$ cat config.mk
export PLATFORM = ihp-sg13g2
export DESIGN_NAME = shift_arbiter_flat
export DESIGN_NICKNAME = d
export VERILOG_FILES = /design/src/rtl/shift_arbiter_if.sv /design/src/rtl/shift_arbiter.sv /design/src/flat_wrapper.sv
export SDC_FILE = /design/constraint.sdc
export NUM_CORES = 1
export LEC_CHECK = 0
export ABC_AREA = 0
export BUFFER_PORTS_ARGS = -buffer_cell sg13g2_buf_2
export CORE_ASPECT_RATIO = 1.25
export CORE_UTILIZATION = 30
export DETAILED_ROUTE_END_ITERATION = 8
export GPL_TIMING_DRIVEN = 0
export SLEW_MARGIN = 20
export SYNTH_ARGS = -nofsm -noshare
export SYNTH_HDL_FRONTEND = slang
export SYNTH_SLANG_ARGS = --single-unit
$ cat constraint.sdc
create_clock -name clk -period 2 [get_ports clk]
set_clock_uncertainty 0.2 [all_clocks]
set_input_delay 0.3 -clock clk [delete_from_list [all_inputs] [get_ports clk]]
set_output_delay 0.3 -clock clk [all_outputs]
set_load 0.03 [all_outputs]
$ cat src/rtl/shift_arbiter_if.sv
// Requester/consumer bundle for the shared shifter arbiter.
// Requester k owns slice k of every packed per-requester vector.
interface shift_arbiter_if #(
  parameter int N = 32,
  parameter int R = 4
);
  localparam int SW = $clog2(N);
  localparam int IW = $clog2(R);

  logic [R-1:0]    req_valid;
  logic [R-1:0]    req_ready;
  logic [R*N-1:0]  req_input;
  logic [R*SW-1:0] req_shift_val;
  logic [R-1:0]    req_left_right;
  logic [R-1:0]    req_logic_arith;
  logic            resp_valid;
  logic            resp_ready;
  logic [N-1:0]    resp_result;
  logic [IW-1:0]   resp_id;

  // Requesters plus the result consumer.
  modport master (
    output req_valid, req_input, req_shift_val, req_left_right, req_logic_arith, resp_ready,
    input  req_ready, resp_valid, resp_result, resp_id
  );

  // The arbiter itself.
  modport slave (
    input  req_valid, req_input, req_shift_val, req_left_right, req_logic_arith, resp_ready,
    output req_ready, resp_valid, resp_result, resp_id
  );
endinterface

$ cat src/rtl/shift_arbiter.sv
// Round-robin arbiter sharing one barrel shifter among R requesters.
// Stage A holds the granted operand and feeds the combinational shifter;
// stage B registers the result and its requester ID toward the consumer.
module shift_arbiter #(
  parameter int N = 32,
  parameter int R = 4
) (
  input  logic             clk,
  input  logic             rst,
  shift_arbiter_if.slave   bus,
  output logic             busy_o
);
  localparam int SW = $clog2(N);
  localparam int IW = $clog2(R);

  typedef enum logic [1:0] {
    OCC_EMPTY,
    OCC_ONE,
    OCC_FULL
  } occ_t;

  // Per-requester views of the packed request fields
  logic [N-1:0]  req_op    [R];
  logic [SW-1:0] req_sh    [R];

  // Stage A
  logic          va_q;
  logic [N-1:0]  a_op_q;
  logic [SW-1:0] a_sh_q;
  logic          a_dir_q;
  logic          a_arith_q;
  logic [IW-1:0] a_id_q;

  // Stage B
  logic          vb_q;
  logic [N-1:0]  b_res_q;
  logic [IW-1:0] b_id_q;

  logic [IW-1:0] ptr_q;
  logic [IW-1:0] ptr_d;

  logic          load_b;
  logic          a_free;
  logic          found;
  logic          accept;
  logic [IW-1:0] grant_idx;
  logic [IW-1:0] idx;
  logic [R-1:0]  grant;
  logic          fill;
  logic [N-1:0]  shift_res;
  occ_t          occ;

  genvar gi;
  for (gi = 0; gi < R; gi++) begin : g_req
    assign req_op[gi] = bus.req_input[gi*N +: N];
    assign req_sh[gi] = bus.req_shift_val[gi*SW +: SW];
  end

  // B takes A's result whenever B is empty or being drained; A is reusable then too
  assign load_b = va_q & (~vb_q | bus.resp_ready);
  assign a_free = ~va_q | load_b;

  // Round-robin search starting at ptr_q; grant only when stage A can take it
  always_comb begin
    grant     = '0;
    grant_idx = '0;
    found     = 1'b0;
    idx       = '0;
    for (int i = 0; i < R; i++) begin
      idx = ptr_q + IW'(i);
      if (!found && bus.req_valid[idx]) begin
        found     = 1'b1;
        grant_idx = idx;
      end
    end
    if (found && a_free) begin
      grant[grant_idx] = 1'b1;
    end
  end

  assign accept        = found & a_free;
  assign bus.req_ready = grant;
  assign ptr_d         = accept ? grant_idx + 1'b1 : ptr_q;

  // Sign fill only for arithmetic right shifts of a negative operand
  assign fill = a_dir_q & a_arith_q & a_op_q[N-1];

  // Log-depth shifter: stage s moves the value by 2**s when bit s of the amount is set
  always_comb begin
    shift_res = a_op_q;
    for (int s = 0; s < SW; s++) begin
      if (a_sh_q[s]) begin
        if (a_dir_q) begin
          shift_res = (shift_res >> (1 << s)) |
                      (fill ? ~({N{1'b1}} >> (1 << s)) : {N{1'b0}});
        end else begin
          shift_res = shift_res << (1 << s);
        end
      end
    end
  end

  // Pipeline registers, pointer and stage valid bits
  always_ff @(posedge clk or posedge rst) begin
    if (rst) begin
      va_q      <= 1'b0;
      vb_q      <= 1'b0;
      a_op_q    <= '0;
      a_sh_q    <= '0;
      a_dir_q   <= 1'b0;
      a_arith_q <= 1'b0;
      a_id_q    <= '0;
      b_res_q   <= '0;
      b_id_q    <= '0;
      ptr_q     <= '0;
    end else begin
      if (accept) begin
        a_op_q    <= req_op[grant_idx];
        a_sh_q    <= req_sh[grant_idx];
        a_dir_q   <= bus.req_left_right[grant_idx];
        a_arith_q <= bus.req_logic_arith[grant_idx];
        a_id_q    <= grant_idx;
      end
      va_q <= accept | (va_q & ~load_b);
      if (load_b) begin
        b_res_q <= shift_res;
        b_id_q  <= a_id_q;
      end
      vb_q  <= load_b | (vb_q & ~bus.resp_ready);
      ptr_q <= ptr_d;
    end
  end

  // Occupancy view of the two stage valid bits
  always_comb begin
    occ = OCC_EMPTY;
    if (va_q && vb_q) begin
      occ = OCC_FULL;
    end else if (va_q || vb_q) begin
      occ = OCC_ONE;
    end
  end

  assign busy_o          = (occ != OCC_EMPTY);
  assign bus.resp_valid  = vb_q;
  assign bus.resp_result = b_res_q;
  assign bus.resp_id     = b_id_q;
endmodule

$ cat src/flat_wrapper.sv
// flat-port wrapper written by rule: the top's interface ports become plain ports
module shift_arbiter_flat 
#(
  parameter int N = 32,
  parameter int R = 4
)
  (clk, rst, busy_o, bus_req_valid, bus_req_input, bus_req_shift_val, bus_req_left_right, bus_req_logic_arith, bus_resp_ready, bus_req_ready, bus_resp_valid, bus_resp_result, bus_resp_id);
  shift_arbiter_if #(.N(N), .R(R)) bus_i ();
  input  logic clk;
  input  logic rst;
  output logic busy_o;
  input wire logic [$bits(bus_i.req_valid)-1:0] bus_req_valid;
  input wire logic [$bits(bus_i.req_input)-1:0] bus_req_input;
  input wire logic [$bits(bus_i.req_shift_val)-1:0] bus_req_shift_val;
  input wire logic [$bits(bus_i.req_left_right)-1:0] bus_req_left_right;
  input wire logic [$bits(bus_i.req_logic_arith)-1:0] bus_req_logic_arith;
  input wire logic [$bits(bus_i.resp_ready)-1:0] bus_resp_ready;
  output wire logic [$bits(bus_i.req_ready)-1:0] bus_req_ready;
  output wire logic [$bits(bus_i.resp_valid)-1:0] bus_resp_valid;
  output wire logic [$bits(bus_i.resp_result)-1:0] bus_resp_result;
  output wire logic [$bits(bus_i.resp_id)-1:0] bus_resp_id;
  assign bus_i.req_valid = bus_req_valid;
  assign bus_i.req_input = bus_req_input;
  assign bus_i.req_shift_val = bus_req_shift_val;
  assign bus_i.req_left_right = bus_req_left_right;
  assign bus_i.req_logic_arith = bus_req_logic_arith;
  assign bus_i.resp_ready = bus_resp_ready;
  assign bus_req_ready = bus_i.req_ready;
  assign bus_resp_valid = bus_i.resp_valid;
  assign bus_resp_result = bus_i.resp_result;
  assign bus_resp_id = bus_i.resp_id;
  shift_arbiter #(.N(N), .R(R)) u_core (.clk(clk), .rst(rst), .bus(bus_i), .busy_o(busy_o));
endmodule
$ cat ihp-sg13g2_excerpts/config.mk
# Excerpt of ihp-sg13g2/config.mk
# A value set with ?= is a default, which the design's own settings replace.
export DONT_USE_CELLS += \
sg13g2_lgcp_1 \
sg13g2_sighold \
sg13g2_slgcp_1 \
sg13g2_dfrbp_2
export IO_PLACER_V ?= Metal2
export IO_PLACER_H ?= Metal3
export CORE_MARGIN ?= 17.5
export PLACE_DENSITY ?= 0.65
export MIN_ROUTING_LAYER    ?= Metal2
export MAX_ROUTING_LAYER    ?= Metal5
$ cat ihp-sg13g2_excerpts/tech.lef
# Excerpt of ihp-sg13g2/lef/sg13g2_tech.lef
LAYER Metal2
  TYPE ROUTING ;
  DIRECTION VERTICAL ;
  PITCH 0.48 ;
  WIDTH 0.20 ;
END Metal2
LAYER Metal3
  TYPE ROUTING ;
  DIRECTION HORIZONTAL ;
  PITCH 0.42 ;
  WIDTH 0.20 ;
END Metal3
LAYER Metal4
  TYPE ROUTING ;
  DIRECTION VERTICAL ;
  PITCH 0.48 ;
  WIDTH 0.20 ;
END Metal4
LAYER Metal5
  TYPE ROUTING ;
  DIRECTION HORIZONTAL ;
  PITCH 0.42 ;
  WIDTH 0.20 ;
END Metal5
# Excerpt of ihp-sg13g2/lef/sg13g2_stdcell.lef
SITE CoreSite
  CLASS CORE ;
  SIZE 0.48 BY 3.78 ;
END CoreSite
$ cat ihp-sg13g2_excerpts/setRC.tcl
# Excerpt of ihp-sg13g2/setRC.tcl
# kohm/um and pF/um, for estimates until the routed wires are extracted.
set_layer_rc -layer Metal2 -resistance 2.53519E-03 -capacitance 1.69121E-04
set_layer_rc -layer Metal3 -resistance 1.54329E-03 -capacitance 1.82832E-04
set_layer_rc -layer Metal4 -resistance 6.31424E-04 -capacitance 1.66454E-04
set_layer_rc -layer Metal5 -resistance 6.84051E-04 -capacitance 8.57431E-05
set_wire_rc -signal -resistance 2.07259E-03 -capacitance 1.73072E-04
set_wire_rc -clock -resistance 2.48603E-03 -capacitance 1.44812E-04
$ cat ihp-sg13g2_excerpts/cells.lib
/* Excerpt of the cell library that the flow read, with its values unchanged. Cells: for some kinds
   of gate, the type with the most total area after synthesis (run 1). Some cells of the worst setup
   path after layout (run 1) are included. Delay tables are given for some arcs of that path. Other
   cells, attributes and tables are omitted. */
/* ihp-sg13g2/lib/sg13g2_stdcell_typ_1p20V_25C.lib */
library (sg13g2_stdcell_typ_1p20V_25C) {
  delay_model : table_lookup;
  capacitive_load_unit (1,pf);
  leakage_power_unit : "1pW";
  time_unit : "1ns";
  voltage_unit : "1V";
  nom_temperature : 25;
  nom_voltage : 1.2;
  operating_conditions (sg13g2_stdcell_typ_1p20V_25C) {
    process : 1;
    temperature : 25;
    voltage : 1.2;
  }
  lu_table_template (TIMING_DELAY_7x7ds1) {
    variable_1 : input_net_transition;
    variable_2 : total_output_net_capacitance;
  }
  cell (sg13g2_a21oi_1) {
    area : 9.072;
    cell_leakage_power : 114.477;
    pin (Y) {
      direction : "output";
      function : "!((A1*A2)+B1)";
    }
    pin (A1) {
      direction : "input";
      capacitance : 0.00301392;
      rise_capacitance : 0.00298592;
      fall_capacitance : 0.00304192;
    }
    pin (A2) {
      direction : "input";
      capacitance : 0.00304949;
      rise_capacitance : 0.00309582;
      fall_capacitance : 0.00300316;
    }
    pin (B1) {
      direction : "input";
      capacitance : 0.00287829;
      rise_capacitance : 0.0029488;
      fall_capacitance : 0.00280779;
    }
  }
  cell (sg13g2_buf_16) {
    area : 45.36;
    pin (X) {
      direction : "output";
      function : "A";
      timing () {
        related_pin : "A";
        timing_sense : positive_unate;
        timing_type : combinational;
        cell_fall (TIMING_DELAY_7x7ds1) {
          index_1 ("0.0186, 0.0966, 0.174, 0.3294, 0.6408, 1.263, 2.5074");
          index_2 ("0.001, 0.3744, 0.624, 1.0368, 1.728, 2.88, 4.8");
          values ( \
            "0.0631229, 0.12956, 0.165312, 0.223308, 0.320019, 0.480939, 0.749005", \
            "0.100157, 0.167888, 0.203552, 0.261638, 0.358405, 0.519348, 0.78702", \
            "0.124746, 0.194519, 0.230303, 0.288416, 0.385101, 0.546034, 0.813954", \
            "0.160312, 0.234926, 0.270804, 0.328902, 0.425571, 0.586231, 0.854067", \
            "0.208986, 0.292811, 0.329244, 0.386726, 0.482565, 0.643289, 0.910704", \
            "0.26891, 0.367907, 0.406347, 0.464199, 0.560185, 0.719694, 0.985989", \
            "0.346639, 0.465055, 0.50836, 0.569306, 0.66554, 0.826143, 1.0922" \
          );
        }
      }
    }
    pin (A) {
      direction : "input";
      capacitance : 0.0170499;
      rise_capacitance : 0.0173358;
      fall_capacitance : 0.016764;
    }
  }
  cell (sg13g2_dfrbpq_1) {
    area : 48.9888;
    cell_leakage_power : 510.516;
    pin (Q) {
      direction : "output";
      function : "IQ";
    }
    pin (CLK) {
      direction : "input";
      capacitance : 0.00276968;
      rise_capacitance : 0.00296935;
      fall_capacitance : 0.00253673;
    }
    pin (D) {
      direction : "input";
      capacitance : 0.00141962;
      rise_capacitance : 0.00140953;
      fall_capacitance : 0.00142972;
    }
    pin (RESET_B) {
      direction : "input";
      capacitance : 0.00508666;
      rise_capacitance : 0.00509659;
      fall_capacitance : 0.00507838;
    }
    ff (IQ,IQN) {
      clear : "RESET_B'";
      clocked_on : "CLK";
      next_state : "D";
    }
  }
  cell (sg13g2_dfrbpq_2) {
    area : 50.8032;
    pin (Q) {
      direction : "output";
      function : "IQ";
      timing () {
        related_pin : "CLK";
        timing_sense : non_unate;
        timing_type : rising_edge;
        cell_fall (TIMING_DELAY_7x7ds1) {
          index_1 ("0.0186, 0.0966, 0.174, 0.3294, 0.6408, 1.263, 2.5074");
          index_2 ("0.001, 0.0468, 0.078, 0.1296, 0.216, 0.36, 0.6");
          values ( \
            "0.166796, 0.229169, 0.264228, 0.321604, 0.417295, 0.576601, 0.841756", \
            "0.204373, 0.266674, 0.301771, 0.359087, 0.454836, 0.614001, 0.879566", \
            "0.229688, 0.291984, 0.327085, 0.384473, 0.480137, 0.639458, 0.904642", \
            "0.266348, 0.328652, 0.363775, 0.42114, 0.516847, 0.676008, 0.941281", \
            "0.317347, 0.379652, 0.414753, 0.472102, 0.567793, 0.727, 0.992259", \
            "0.386113, 0.448498, 0.483598, 0.540978, 0.636648, 0.795895, 1.06114", \
            "0.47277, 0.535037, 0.570129, 0.627507, 0.723248, 0.882508, 1.14765" \
          );
        }
      }
    }
    pin (CLK) {
      direction : "input";
      capacitance : 0.00277906;
      rise_capacitance : 0.00297907;
      fall_capacitance : 0.00254571;
    }
    pin (D) {
      direction : "input";
      capacitance : 0.00142328;
      rise_capacitance : 0.00141333;
      fall_capacitance : 0.00143324;
    }
    pin (RESET_B) {
      direction : "input";
      capacitance : 0.00513072;
      rise_capacitance : 0.00514108;
      fall_capacitance : 0.00512209;
    }
    ff (IQ,IQN) {
      clear : "RESET_B'";
      clocked_on : "CLK";
      next_state : "D";
    }
  }
  cell (sg13g2_mux2_1) {
    area : 18.144;
    cell_leakage_power : 246.339;
    pin (X) {
      direction : "output";
      function : "(!S*A0)+(S*A1)";
    }
    pin (A0) {
      direction : "input";
      capacitance : 0.00278055;
      rise_capacitance : 0.00282301;
      fall_capacitance : 0.00273808;
    }
    pin (A1) {
      direction : "input";
      capacitance : 0.00288461;
      rise_capacitance : 0.0029269;
      fall_capacitance : 0.00284232;
    }
    pin (S) {
      direction : "input";
      capacitance : 0.00505031;
      rise_capacitance : 0.00509659;
      fall_capacitance : 0.00500403;
    }
  }
  cell (sg13g2_nor2_1) {
    area : 7.2576;
    cell_leakage_power : 82.9235;
    pin (Y) {
      direction : "output";
      function : "!(A+B)";
    }
    pin (A) {
      direction : "input";
      capacitance : 0.00304068;
      rise_capacitance : 0.00301218;
      fall_capacitance : 0.00306918;
    }
    pin (B) {
      direction : "input";
      capacitance : 0.00291906;
      rise_capacitance : 0.00299277;
      fall_capacitance : 0.00284534;
    }
  }
  cell (sg13g2_o21ai_1) {
    area : 9.072;
    cell_leakage_power : 126.64;
    pin (Y) {
      direction : "output";
      function : "!((A1+A2)*B1)";
      timing () {
        related_pin : "A2";
        timing_sense : negative_unate;
        timing_type : combinational;
        cell_rise (TIMING_DELAY_7x7ds1) {
          index_1 ("0.0186, 0.0966, 0.174, 0.3294, 0.6408, 1.263, 2.5074");
          index_2 ("0.001, 0.0234, 0.039, 0.0648, 0.108, 0.18, 0.3");
          values ( \
            "0.0584838, 0.216364, 0.323736, 0.501108, 0.797254, 1.29094, 2.11355", \
            "0.0878974, 0.251992, 0.359716, 0.537206, 0.834034, 1.32767, 2.1505", \
            "0.108542, 0.286795, 0.394957, 0.572486, 0.869307, 1.3633, 2.186", \
            "0.138326, 0.351492, 0.466028, 0.646014, 0.942668, 1.43697, 2.25916", \
            "0.182284, 0.454787, 0.590403, 0.787454, 1.09313, 1.58775, 2.4096", \
            "0.246029, 0.602823, 0.773941, 1.01491, 1.36082, 1.8818, 2.7062", \
            "0.341258, 0.812032, 1.03885, 1.34698, 1.78162, 2.39048, 3.28783" \
          );
        }
      }
    }
    pin (A1) {
      direction : "input";
      capacitance : 0.00337155;
      rise_capacitance : 0.00346418;
      fall_capacitance : 0.00327892;
    }
    pin (A2) {
      direction : "input";
      capacitance : 0.0033406;
      rise_capacitance : 0.00352754;
      fall_capacitance : 0.00315366;
    }
    pin (B1) {
      direction : "input";
      capacitance : 0.00320963;
      rise_capacitance : 0.00329962;
      fall_capacitance : 0.00311964;
    }
  }
}
* Word level (Yosys, flattened, before mapping)
Index checks and enable logic that the tools add are counted.
** Operators by class
- Reduce and logical (&&, ||, !) cells :: 11
- Bitwise logic cells :: 20
- Order comparisons :: 7
- Add/sub/neg operators :: 4
- Muxes and demuxes :: 46
** Operator list (number)
- $mux 32 :: 17
- $bmux 32 s2 :: 1
- $or 16x32->32 :: 1
- $or 24x32->32 :: 1
- $or 28x32->32 :: 1
- $or 30x32->32 :: 1
- $or 31x32->32 :: 1
- $lt 2x3->1 const B :: 5
- $bmux 1 s2 :: 6
- $mux 1 :: 12
- $bmux 5 s2 :: 1
- $mux 2 :: 5
- $mux 5 :: 2
- $and 1x1->1 :: 6
- $logic_and 1x1->1 :: 6
- $add 2x1->2 const B :: 2
- $add 2x2->2 const B :: 2
- $mux 4 :: 1
- $not 1->1 :: 4
- $or 1x1->1 :: 4
- $ge 3x3->1 const B :: 1
- $logic_not 1->1 :: 3
- $not 2->3 :: 1
- $demux 1 s2 :: 1
- 3 further kinds :: 3
** Storage, ports and cells
- Word-level logic and storage cells :: 98
- Bits of input ports :: 163
- Register bits :: 79

* Logic depth before layout (Yosys ltp)
Gate-level depths: netlist (run 1).
- Word-level depth :: 18
- Mapped depth :: 11
- Gate-level depth less buffers :: 7

* Least setup slack after synthesis (run 1)
OpenSTA, ideal clock, no wires.
- Kind :: input port to output port
- From :: in bus_req_valid[1]
- To :: out bus_req_ready[2]
- Path buffers :: 2
- Data required time :: 1.500 ns
- Cell stages on the path :: 7
- Path slack :: 0.229 ns
- Arrival time :: 1.271 ns
- Cell sequence :: nor3_1 -> a21oi_1 -> a21oi_1 -> buf_2 -> buf_1 -> inv_1 -> nor3_1
** Between the ends
- Longest elaborated chain between the ends :: 17
- Elaborated cells between the ends (all ways) :: 29
- Classes of those cells :: order compare: 2; mux: 19; reduce/logical: 8
** RTL lines
- start, declared :: line flat_wrapper.sv:12 : input wire logic [$bits(bus_i.req_valid)-1:0] bus_req_valid;
- $bmux 1 s2 :: line shift_arbiter.sv:71 : if (!found && bus.req_valid[idx]) begin
- $mux 1 (implied by the code) :: line shift_arbiter.sv:71
- $mux 1 :: line shift_arbiter.sv:71
- $logic_not 1->1 :: line shift_arbiter.sv:71
- $logic_and 1x1->1 :: line shift_arbiter.sv:71
- $mux 1 :: line shift_arbiter.sv:71
- $logic_not 1->1 :: line shift_arbiter.sv:71
- $logic_and 1x1->1 :: line shift_arbiter.sv:71
- $mux 1 :: line shift_arbiter.sv:71
- $logic_not 1->1 :: line shift_arbiter.sv:71
- $logic_and 1x1->1 :: line shift_arbiter.sv:71
- $mux 2 :: line shift_arbiter.sv:71
- $lt 2x3->1 (implied by the code) / $ge 2x1->1 (equally long branches) :: line shift_arbiter.sv:77 : grant[grant_idx] = 1'b1;
- $logic_and 1x1->1 (implied by the code) :: line shift_arbiter.sv:77
- $mux 1 (implied by the code) :: line shift_arbiter.sv:77
- $demux 1 s2 :: line shift_arbiter.sv:77
- $mux 4 * :: line shift_arbiter.sv:76 : if (found && a_free) begin
- end, declared :: line flat_wrapper.sv:18 : output wire logic [$bits(bus_i.req_ready)-1:0] bus_req_ready;
Mark *: on every way between the ends. The rest lies on a longest branch, timed or not. The select of a mux whose other input is x is not followed.

* Final worst setup path (run 1)
- From :: reg u_core.a_dir_q
- To :: reg u_core.b_res_q[27], in the netlist u_core.bus.resp_result[27]
** Between the ends
- Longest elaborated chain between the ends :: 13
- Elaborated cells between the ends (all ways) :: 21
- Classes of those cells :: mux: 14; bitwise: 7
** RTL lines
- start, declared :: line shift_arbiter.sv:30 : logic a_dir_q;
- start signal, assigned :: line shift_arbiter.sv:120 : a_dir_q <= bus.req_left_right[grant_idx];
- $mux 32 :: line shift_arbiter.sv:93 : if (a_dir_q) begin
- $mux 32 :: line shift_arbiter.sv:92 : if (a_sh_q[s]) begin
- $or 30x32->32 :: line shift_arbiter.sv:94 : shift_res = (shift_res >> (1 << s)) |
- $mux 32 :: line shift_arbiter.sv:93
- $mux 32 :: line shift_arbiter.sv:92
- $or 28x32->32 :: line shift_arbiter.sv:94
- $mux 32 :: line shift_arbiter.sv:93
- $mux 32 :: line shift_arbiter.sv:92
- $or 24x32->32 :: line shift_arbiter.sv:94
- $mux 32 :: line shift_arbiter.sv:93
- $mux 32 :: line shift_arbiter.sv:92
- $mux 32 :: line shift_arbiter.sv:93
- $mux 32 * :: line shift_arbiter.sv:92
- end signal, assigned :: line shift_arbiter.sv:126 : b_res_q <= shift_res;
- end, declared :: line shift_arbiter.sv:36 : logic [N-1:0] b_res_q;
Mark *: on every way between the ends. The rest lies on a longest branch, timed or not.
A chain may end at the register's enable or synchronous reset.

* The excerpt's cells in the synthesized netlist (run 1)
** Instances and area
- dfrbpq_1 :: number 79, area of all instances 3870.1 um2
- mux2_1 :: number 110, area of all instances 1995.8 um2
- o21ai_1 :: number 95, area of all instances 861.8 um2
- nor2_1 :: number 92, area of all instances 667.7 um2
- a21oi_1 :: number 72, area of all instances 653.2 um2
- buf_16 :: number 5, area of all instances 226.8 um2
- other types (29) :: number 567, area of all instances 6765.9 um2
- total :: number 1020, area of all instances 15041.3 um2

* Worst setup path after layout (run 1), arc by arc
With extracted wires. A load is pins plus wire; the timer also models wire resistance, so a delay can differ from the table's value at that load.
** Launch
- Kind :: flip-flop to flip-flop
- Clock arrival at the launching flip-flop :: 0.2992 ns
** Arcs
- dfrbpq_2 :: timing arc CLK->Q, transitions rise->fall, input wire delay 0.0000 ns, input slew 0.0274 ns, fanout 1, output load 0.0180 pF, cell delay 0.1941 ns, arrival at the output 0.4933 ns
- buf_16 :: timing arc A->X, transitions fall->fall, input wire delay 0.0002 ns, input slew 0.0403 ns, fanout 7, output load 0.0815 pF, cell delay 0.0865 ns, arrival at the output 0.5799 ns
- and2_1 :: timing arc A->X, transitions fall->fall, input wire delay 0.0037 ns, input slew 0.0314 ns, fanout 1, output load 0.0048 pF, cell delay 0.0714 ns, arrival at the output 0.6551 ns
- buf_4 :: timing arc A->X, transitions fall->fall, input wire delay 0.0000 ns, input slew 0.0260 ns, fanout 5, output load 0.0288 pF, cell delay 0.0852 ns, arrival at the output 0.7403 ns
- buf_4 :: timing arc A->X, transitions fall->fall, input wire delay 0.0003 ns, input slew 0.0356 ns, fanout 3, output load 0.0210 pF, cell delay 0.0844 ns, arrival at the output 0.8250 ns
- buf_4 :: timing arc A->X, transitions fall->fall, input wire delay 0.0002 ns, input slew 0.0304 ns, fanout 8, output load 0.0543 pF, cell delay 0.1040 ns, arrival at the output 0.9293 ns
- buf_4 :: timing arc A->X, transitions fall->fall, input wire delay 0.0022 ns, input slew 0.0553 ns, fanout 3, output load 0.0348 pF, cell delay 0.1033 ns, arrival at the output 1.0347 ns
- buf_8 :: timing arc A->X, transitions fall->fall, input wire delay 0.0002 ns, input slew 0.0407 ns, fanout 8, output load 0.0615 pF, cell delay 0.0941 ns, arrival at the output 1.1291 ns
- a221oi_1 :: timing arc B2->Y, transitions fall->rise, input wire delay 0.0023 ns, input slew 0.0381 ns, fanout 2, output load 0.0172 pF, cell delay 0.2590 ns, arrival at the output 1.3905 ns
- and2_1 :: timing arc A->X, transitions rise->rise, input wire delay 0.0004 ns, input slew 0.2713 ns, fanout 2, output load 0.0088 pF, cell delay 0.1634 ns, arrival at the output 1.5542 ns
- a21oi_1 :: timing arc B1->Y, transitions rise->fall, input wire delay 0.0001 ns, input slew 0.0541 ns, fanout 1, output load 0.0049 pF, cell delay 0.0430 ns, arrival at the output 1.5974 ns
- o21ai_1 :: timing arc A2->Y, transitions fall->rise, input wire delay 0.0000 ns, input slew 0.0917 ns, fanout 1, output load 0.0156 pF, cell delay 0.1928 ns, arrival at the output 1.7902 ns
- and3_1 :: timing arc C->X, transitions rise->rise, input wire delay 0.0004 ns, input slew 0.1981 ns, fanout 1, output load 0.0042 pF, cell delay 0.1689 ns, arrival at the output 1.9595 ns
** End of the path
- Arrival time :: 1.9595 ns
- Data required time :: 1.9811 ns
- Path slack :: 0.0216 ns

==> results.ini, run 1 <==
[drt]
wire_per_inst_um=39.18
finalWirelength_mm=54.54
first_pass_iters=4
avgViaCountPerCell=7.299
dr_total_vias=10160
drt-initial-drc-count=1115
ant_nets=0
drc=0

[synthesis]
synth_nets=1183
synth_top_area_share_pct=25.73
ys_seq_elements=79
synth_seq_area_share_pct=25.73
synth_cells=1020
synth_area_leader_cell=dfrbpq_1
ys_types=35
yosysMostFrequentCell=mux2_1
syn_avg_cell_area_um2=14.75
yosys-top-cells-area=dfrbpq_1, mux2_1, mux4_1
synthFlopType=dfrbpq_1
synth_common_cells=mux2_1, o21ai_1, nor2_1
synthesis.area_mm2=0.01504
synth_warnings=1

[timing]
fin_crit_sh_pct=98.92
drv_fanout=1
period_minus_slack_ns=1.978
drv_slew=0
hold_violations=0
worst_pin_slew_ns=0.4222
setup_viol=0
max_freq_mhz=505.5
maxSlewHeadroom_pct=83.16

[clocking]
postCtsHoldBufs=0
cts_sinks=79
path_clk_slew_ns=0.03
clock_path_buffers=2
clkLatencyLatePin_ns=0.30
cts-htree-levels=4
root_buffer=buf_8
numCtsBuffers=17
cts_tree=done

[pwr]
p_per_area_mw_per_mm2=835.6
cellLeakagePower_nw=1986
ir_drop_v=0.02276

[die]
fp-row-count=65
die_area_mm2=0.06714
initial_core_util_pct=30.66
io_pins=203
n_tap_cell=0
die_x_um=235.3
core_mm2=0.04906
die_h_um=285.4

[setup_path]
cpPeakStageDelay_ns=0.26
path_class=reg -> reg
worst_path_most_repeated_cell=buf_4
crit_required_ns=1.98
cp_max_fo=8
crit_path_top_delay_cell=a221oi_1
end_kind=flip-flop
crit_path_cell_trace=buf_16 -> and2_1 -> buf_4 -> buf_4 -> buf_4 -> buf_4 -> buf_8 -> a221oi_1 -> and2_1 -> a21oi_1 -> o21ai_1 -> and3_1
startpoint_type=flip-flop
cp.arrival_ns=1.96

[grt]
grt_overflow=0
grt_antenna_before_repair=0
grt_max_degree=17
first_global_vias=9915
grt.total_usage_pct=10.47
grt_pass1_wl_mm=77.41

[outcome]
outcome=finished with violations
violations=fanout limit

[finish]
n_fill_cell=3081
fin_nets=1556
instances_no_fill=1392
fin_util_pct=39.89
antenna_cells=0
syn2layout_area_growth_pct=30.09
drive_gt1_share_pct=30.24

[placed_design]
gp_congestion=0.6071
placed_cells=1319
hpwl_mm=44.37
port_buffers=202

[hold_path]
hp-class=in -> reg

[job]
cap_viol_max_count=0

-- cells by family (layout without fill, tap and decap cells) --
| group | Yosys count | in the layout | synth area share, % |
|---|---|---|---|
| buf+inv | 148 | 520 | 10.37 |
| xor+xnor | 1 | 1 | 0.09650 |
| simple gates | 359 | 359 | 20.27 |
| mux | 152 | 152 | 23.91 |
| flops | 79 | 79 | 25.73 |
| compound gates | 281 | 281 | 19.63 |
-- critical path, delay by kind of cell (launching register included) --
family | cells | cell delay [ns]
AOI/OAI and AO/OA | 3 | 0.49
buffers and inverters | 6 | 0.55
DFF | 1 | 0.19
and+or+nand+nor | 3 | 0.40
-- registers in the layout, indices dropped and copies added, names as in the netlist --
name	cells
u_core.a_op_q	32
u_core.bus.resp_result	32
u_core.a_sh_q	5
u_core.a_id_q	2
u_core.bus.resp_id	2
u_core.ptr_q	2
u_core.a_arith_q	1
u_core.a_dir_q	1
u_core.bus.resp_valid	1
u_core.va_q	1
-- path summary, 6_finish.rpt --
check | start | to | slack, ns | cells after the start
max | u_core.a_dir_q | u_core.bus.resp_result[27] | 0.02 | 12
min | bus_resp_ready | u_core.bus.resp_valid | 0.04 | 3
max reg2reg | u_core.a_dir_q | u_core.bus.resp_result[27] | 0.02 | 12
min reg2reg | u_core.bus.resp_result[12] | u_core.bus.resp_result[12] | 0.09 | 2
max in group asynchronous | rst | u_core.a_op_q[3] | 0.47 | 7
min in group asynchronous | rst | u_core.bus.resp_result[8] | 0.17 | 3
-- metrics by stage --
stage	setup WS [ns]	TNS [ns]	hold slack, ns	power [mW]	instance area, um^2
after floorplan	0.2294	0	0.06262	9.837	15050
after global placement	-0.1174	-0.3868	0.07510	12.54	16880
after detailed placement	-0.6891	-19.85	0.07979	12.96	17580
after CTS	0.003100	0	0.01079	15.44	19060
after global routing	-0.003772	-0.005624	0.01396	17.03	19570
final	0.02161	0	0.04041	16.35	19570
-- layout by cell type, fill, tap and decap left out, types with 26 or more instances in the layout --
cell type	count
nor2_1	85
buf_2	279
dfrbpq_1	74
buf_8	33
mux4_1	42
a21oi_1	62
mux2_1	110
o21ai_1	95
nand2b_1	44
a22oi_1	49
buf_1	114
and2_1	26
buf_4	44
a221oi_1	44
nand2_1	78
-- what timing repair did --
action | in CTS | in global routing
setup buffers | 38 | 19
resized for setup | 99 | 72
cloned | 0 | 0
endpoints found under the setup margin | 61 | 66
pin swaps | 30 | 40
-- power by group --
| group | total [mW] | switching (mW) | internal (mW) |
|---|---|---|---|
| clock network | 1.74 | 0.536 | 1.20 |
| registers | 3.32 | 0.223 | 3.09 |
| logic | 11.3 | 6.29 | 5.01 |
-- final cells by class --
cell class / count / area (um^2) / area share [%]
sequential: 79 / 3879 / 19.82
clock buffer: 17 / 749.3 / 3.829
multi-input combinational: 793 / 9754 / 49.84
inverter: 27 / 157.9 / 0.8066
timing repair buffer: 356 / 3520 / 17.99
clock inverter: 1 / 5.443 / 0.02781
buffer: 119 / 1504 / 7.686
-- routing by layer --
layer	routed length [um]	vias up	global-route usage (%)	share of wire, %
Metal1	-	4559	-	-
Metal2	22100	4693	23.95	41
Metal3	23720	864	16.41	43
Metal4	8383	44	2.367	15
Metal5	329	-	0.06769	0.60
No activity file was read; power rests on OpenSTA's default activity.
==> run 2: changes to the inputs <==
==> constraint.sdc (replaced) <==
create_clock -name clk -period 2 [get_ports clk]
set_clock_uncertainty 0.2 [all_clocks]
set_input_delay 0.3 -clock clk [delete_from_list [all_inputs] [get_ports clk]]
set_output_delay 0.3 -clock clk [all_outputs]
set_load 0.1 [all_outputs]
==> results.ini, run 2 (synthesis results as in run 1) <==
[grt]
first_global_vias=9919  ; was 9915
grt_max_degree=17  ; unchanged
grt_pass1_wl_mm=77.31  ; was 77.41 mm
grt_overflow=0  ; unchanged
grt_antenna_before_repair=0  ; unchanged
grt.total_usage_pct=10.45  ; was 10.47%

[outcome]
outcome=finished with violations  ; unchanged
violations=fanout limit  ; unchanged

[clocking]
path_clk_slew_ns=0.03  ; about the same
clock_path_buffers=2  ; unchanged
clkLatencyLatePin_ns=0.30  ; about the same
cts_tree=done  ; unchanged
cts-htree-levels=4  ; unchanged
cts_sinks=79  ; unchanged
root_buffer=buf_8  ; unchanged
numCtsBuffers=17  ; unchanged

[timing]
setup_slack_ns=0.03108  ; was 0.02161 ns
hold_violations=0  ; unchanged
fin_crit_sh_pct=98.45  ; was 98.92%
worst_hold_slack_ns=0.03731  ; was 0.04041 ns
drv_fanout=1  ; unchanged
maxSlewHeadroom_pct=83.42  ; was 83.16%
period_minus_slack_ns=1.969  ; was 1.978 ns
worst_pin_slew_ns=0.4158  ; was 0.4222 ns
max_freq_mhz=507.9  ; was 505.5 MHz
setup_viol=0  ; unchanged
drv_slew=0  ; unchanged

[drt]
first_pass_iters=5  ; was 4
avgViaCountPerCell=7.314  ; was 7.299
finalWirelength_mm=54.32  ; was 54.54 mm
routed-wl-metal3_mm=23.36  ; was 23.72 mm
drt-metal2-wl_mm=22.06  ; was 22.10 mm
ant_nets=0  ; unchanged
wl_metal4_mm=8.297  ; was 8.383 mm
drc=0  ; unchanged
wire_per_inst_um=39.08  ; was 39.18 um
drt-initial-drc-count=982  ; was 1115
dr_total_vias=10166  ; was 10.16k

[pwr]
combPwrFrac_pct=70.5  ; was 69.1%
cellLeakagePower_nw=1984  ; was 1986 nW
p_sw_share_pct=45.50  ; was 43.08%
ir_drop_v=0.02510  ; was 0.02276 V
clkPwrFrac_pct=10.2  ; was 10.6%
p_int_mw=9.330  ; was 9.305 mW
p_per_area_mw_per_mm2=872.3  ; was 835.6 mW/mm^2
power.share.sequential_pct=19.4  ; was 20.3%
netSwitchingPower_mw=7.790  ; was 7.045 mW

[die]
die_h_um=285.4  ; unchanged
initial_core_util_pct=30.66  ; unchanged
die_x_um=235.3  ; unchanged
die_area_mm2=0.06714  ; unchanged
fp-row-count=65  ; unchanged
n_tap_cell=0  ; unchanged
io_pins=203  ; unchanged
core_mm2=0.04906  ; unchanged

[finish]
fin_nets=1554  ; was 1556
antenna_cells=0  ; unchanged
drive_gt1_share_pct=30.72  ; was 30.24%
syn2layout_area_growth_pct=30.48  ; was 30.09%
instances_no_fill=1390  ; was 1392
final_common_cell=buf_2  ; unchanged
n_fill_cell=3080  ; was 3081
fin_util_pct=40.01  ; was 39.89%
most-common-layout-cells=buf_2, buf_1, mux2_1  ; unchanged

[job]
cap_viol_max_count=0  ; unchanged

[placed_design]
port_buffers=202  ; unchanged
gp_congestion=0.6071  ; unchanged
hpwl_mm=44.37  ; unchanged
placed_cells=1319  ; unchanged
place_ws_ns=-0.6891  ; unchanged

[setup_path]
startpoint_type=flip-flop  ; unchanged
r2r_setup_slack_ns=0.03  ; was 0.02 ns
crit_required_ns=1.98  ; about the same
cp_max_fo=8  ; unchanged
path_class=reg -> reg  ; unchanged
crit_start=u_core.a_dir_q  ; unchanged
end_kind=flip-flop  ; unchanged
cp.arrival_ns=1.95  ; was 1.96 ns
reg2reg_from=u_core.a_dir_q  ; unchanged

[hold_path]
hp-class=in -> reg  ; unchanged
hp-start=bus_resp_ready  ; unchanged

run 2: final cells by class:
| class | count | area, um^2 | share of cell area, % |
|---|---|---|---|
| Clock buffer | 17 | 749.3 | 3.818 |
| Clock inverter | 1 | 5.443 | 0.02773 |
| Inverter | 27 | 159.7 | 0.8135 |
| Timing Repair Buffer | 354 | 3534 | 18.01 |
| Multi-Input combinational cell | 793 | 9778 | 49.82 |
| Sequential cell | 79 | 3879 | 19.76 |
| Buffer | 119 | 1522 | 7.756 |
run 2: timing repair:
| item | 4_1_cts | 5_1_grt |
|---|---|---|
| pin swaps | 29 | 40 |
| hold buffers | 0 | 0 |
| endpoints found under the setup margin | 61 | 64 |
| setup buffers | 36 | 19 |
| gates resized for setup | 110 | 74 |
run 2: through the flow:
| step | total power, mW | area (um^2) | setup TNS (ns) |
|---|---|---|---|
| 2_1_floorplan | 10.62 | 15050 | -1.221 |
| 3_3_place_gp | 13.33 | 16880 | -0.7294 |
| 3_5_place_dp | 13.75 | 17580 | -20.23 |
| 4_1_cts | 16.27 | 19130 | 0 |
| 5_1_grt | 17.84 | 19630 | -0.0009172 |
| 6_report | 17.12 | 19630 | 0 |
run 2: path summary, 6_finish.rpt:
check | to | depth (start not counted)
min in group asynchronous | u_core.bus.resp_result[8] | 3
min | u_core.bus.resp_valid | 3
min reg2reg | u_core.bus.resp_result[12] | 2
max in group asynchronous | u_core.a_op_q[3] | 7
max | u_core.bus.resp_result[27] | 12
max reg2reg | u_core.bus.resp_result[27] | 12
run 2: worst max-delay path, cell delays in order (launching register included):
cell and delay, ns:
dfrbpq_2 0.19, buf_16 0.09, and2_1 0.07, buf_4 0.08
buf_4 0.08, buf_4 0.11, buf_8 0.10, buf_8 0.09
a221oi_1 0.26, and2_1 0.16, a21oi_1 0.04, o21ai_1 0.19
and3_1 0.17
run 2: power groups by stage:
| stage | sequential, mW | clock (mW) | combinational (mW) |
|---|---|---|---|
| 5_1_grt | 3.37 | 1.83 | 12.6 |
| 6_report | 3.32 | 1.74 | 12.1 |
| 3_5_place_dp | 3.33 | 0 | 10.4 |
| 2_1_floorplan | 4.28 | 0 | 6.34 |
| 4_1_cts | 3.31 | 1.77 | 11.2 |
| 3_3_place_gp | 3.32 | 0 | 10.0 |
run 2: routing by layer:
metal	share of wire [%]	track usage, %
Metal5	1.1	0.06769
Metal4	15	2.483
Metal3	43	16.38
Metal2	41	23.80
==> run 3: changes to the inputs <==
Settings changed: SKIP_CTS_REPAIR_TIMING set to 1.
Clock period 2 ns to 1.9 ns, I/O delays scaled along.
==> results.ini, run 3 (synthesis results as in run 1) <==
[clocking]
cts_sinks=79  ; unchanged
numCtsBuffers=17  ; unchanged
cts-htree-levels=4  ; unchanged
clkLatencyLatePin_ns=0.31  ; was 0.30 ns
path_clk_slew_ns=0.03  ; about the same
root_buffer=buf_8  ; unchanged
clock_path_buffers=2  ; unchanged
cts_tree=done  ; unchanged

[setup_path]
path_class=reg -> reg  ; unchanged
startpoint_type=flip-flop  ; unchanged
end_kind=flip-flop  ; unchanged
cp.arrival_ns=1.94  ; was 1.95 ns
r2r-end=u_core.bus.resp_result[17]  ; was u_core.bus.resp_result[27]
r2r_setup_slack_ns=-0.05  ; was 0.03 ns
cp_max_fo=8  ; unchanged
ff2ff_path_depth=11  ; was 12
crit_required_ns=1.89  ; was 1.98 ns
reg2reg_from=u_core.a_sh_q[0]  ; was u_core.a_dir_q

[timing]
fin_crit_sh_pct=102.5  ; was 98.45%
setup_viol=4  ; was 0
setup_slack_ns=-0.04739  ; was 0.03108 ns
maxSlewHeadroom_pct=83.13  ; was 83.42%
hold_violations=0  ; unchanged
worst_hold_slack_ns=0.01122  ; was 0.03731 ns
max_freq_mhz=513.5  ; was 507.9 MHz
drv_fanout=1  ; unchanged
worst_pin_slew_ns=0.4231  ; was 0.4158 ns
period_minus_slack_ns=1.947  ; was 1.969 ns
drv_slew=0  ; unchanged
rsz0062_at_grt=yes

[drt]
wire_per_inst_um=38.95  ; was 39.08 um
drt-initial-drc-count=1154  ; was 982
dr_total_vias=10428  ; was 10.17k
drc=0  ; unchanged
ant_nets=0  ; unchanged
first_pass_iters=5  ; unchanged
avgViaCountPerCell=7.303  ; was 7.314
finalWirelength_mm=55.62  ; was 54.32 mm

[finish]
antenna_cells=0  ; unchanged
most-common-layout-cells=buf_2, buf_1, mux2_1  ; unchanged
syn2layout_area_growth_pct=36.24  ; was 30.48%
instances_no_fill=1428  ; was 1390
final_common_cell=buf_2  ; unchanged
drive_gt1_share_pct=32.14  ; was 30.72%
finalInstanceArea_mm2=0.02050  ; was 0.01963 mm^2
fin_nets=1578  ; was 1554

[die]
io_pins=203  ; unchanged
die_area_mm2=0.06714  ; unchanged
initial_core_util_pct=30.66  ; unchanged
fp-row-count=65  ; unchanged
die_h_um=285.4  ; unchanged
die_x_um=235.3  ; unchanged
core_mm2=0.04906  ; unchanged
n_tap_cell=0  ; unchanged

[outcome]
violations=fanout limit, setup timing  ; was fanout limit
outcome=finished with violations  ; unchanged

[hold_path]
hold_path_depth=3  ; unchanged
holdPathEnd=u_core.bus.resp_valid  ; unchanged
hp-start=bus_resp_ready  ; unchanged
hp-class=in -> reg  ; unchanged

[placed_design]
placed_cells=1319  ; unchanged
gp_congestion=0.5979  ; was 0.6071
hpwl_mm=44.46  ; was 44.37 mm
post_dp_cell_area_mm2=0.01761  ; was 0.01758 mm^2
port_buffers=202  ; unchanged
place_ws_ns=-0.7341  ; was -0.6891 ns

[job]
cap_viol_max_count=0  ; unchanged

[grt]
grt_overflow=0  ; unchanged
use_metal4_pct=2.335  ; was 2.483%
first_global_vias=9824  ; was 9919
grt_pass1_wl_mm=76.89  ; was 77.31 mm
grt_antenna_before_repair=0  ; unchanged
grt_max_degree=17  ; unchanged
grt_util_metal3_pct=16.49  ; was 16.38%
grt_use_metal2_pct=23.54  ; was 23.80%
top_usage_layer=Metal2  ; unchanged
grt.total_usage_pct=10.38  ; was 10.45%

[pwr]
p_per_area_mw_per_mm2=923.1  ; was 872.3 mW/mm^2
power_mw=18.92  ; was 17.12 mW
cellLeakagePower_nw=1954  ; was 1984 nW
ir_drop_v=0.02087  ; was 0.02510 V

-- run 3: changes by cell type in the layout (fill, tap and decap cells not counted), sizes merged --
cell / before / now
dlygate4sd3: 0 / 1
buf: 490 / 527
-- run 3: worst max-delay path by stage --
stage,start,slack (ns),endpoint,depth (start not counted)
6_report,u_core.a_sh_q[0],-0.05,u_core.bus.resp_result[17],11
2_1_floorplan,bus_req_valid[0],0.02,bus_req_ready[1],7
3_3_place_gp,bus_req_valid[3],-0.24,bus_req_ready[3],10
5_1_grt,u_core.ptr_q[1],-0.14,bus_req_ready[3],10
3_5_place_dp,u_core.a_sh_q[1],-0.73,u_core.bus.resp_result[6],13
4_1_cts,u_core.a_sh_q[1],-0.74,u_core.bus.resp_result[6],13
-- run 3: where the power goes --
group	internal (mW)	switching, mW
Combinational	5.80	7.65
Clock	1.35	0.616
Sequential	3.25	0.244
Total	10.4	8.51
-- run 3: area by class of cell --
type                    count  area (um^2)
flip-flops and latches     79         3881
plain buffers             117         1613
inverters                  27        172.4
clock inverters             1        5.443
repair buffers            380         4106
multi-input cells         793         9867
fillers                  3016        28570
clock buffers              31        851.0
-- run 3: routing by layer --
metal   vias up  wire length [um]  share of wire, %
Metal1     4624                 -                 -
Metal2     4767             22350                40
Metal3      959             24000                43
Metal4       78              8994                16
Metal5        -               271              0.49
-- run 3: through the flow --
| step | utilization, % | TNS (ns) |
|---|---|---|
| final | 41.78 | -0.08054 |
| after global routing | 41.78 | -0.6638 |
| after global placement | 34.46 | -1.334 |
| after detailed placement | 35.90 | -26.30 |
| after floorplan | - | 0 |
| after CTS | 37.64 | -23.74 |
-- run 3: worst max-delay path: stages, from the launching register on --
cell,delay (ns)
dfrbpq_2,0.20
buf_16,0.09
buf_4,0.10
buf_2,0.16
mux2_1,0.19
a221oi_1,0.24
buf_2,0.18
nand2b_1,0.08
nand4_1,0.13
buf_1,0.11
nor3_2,0.11
nor2_1,0.05
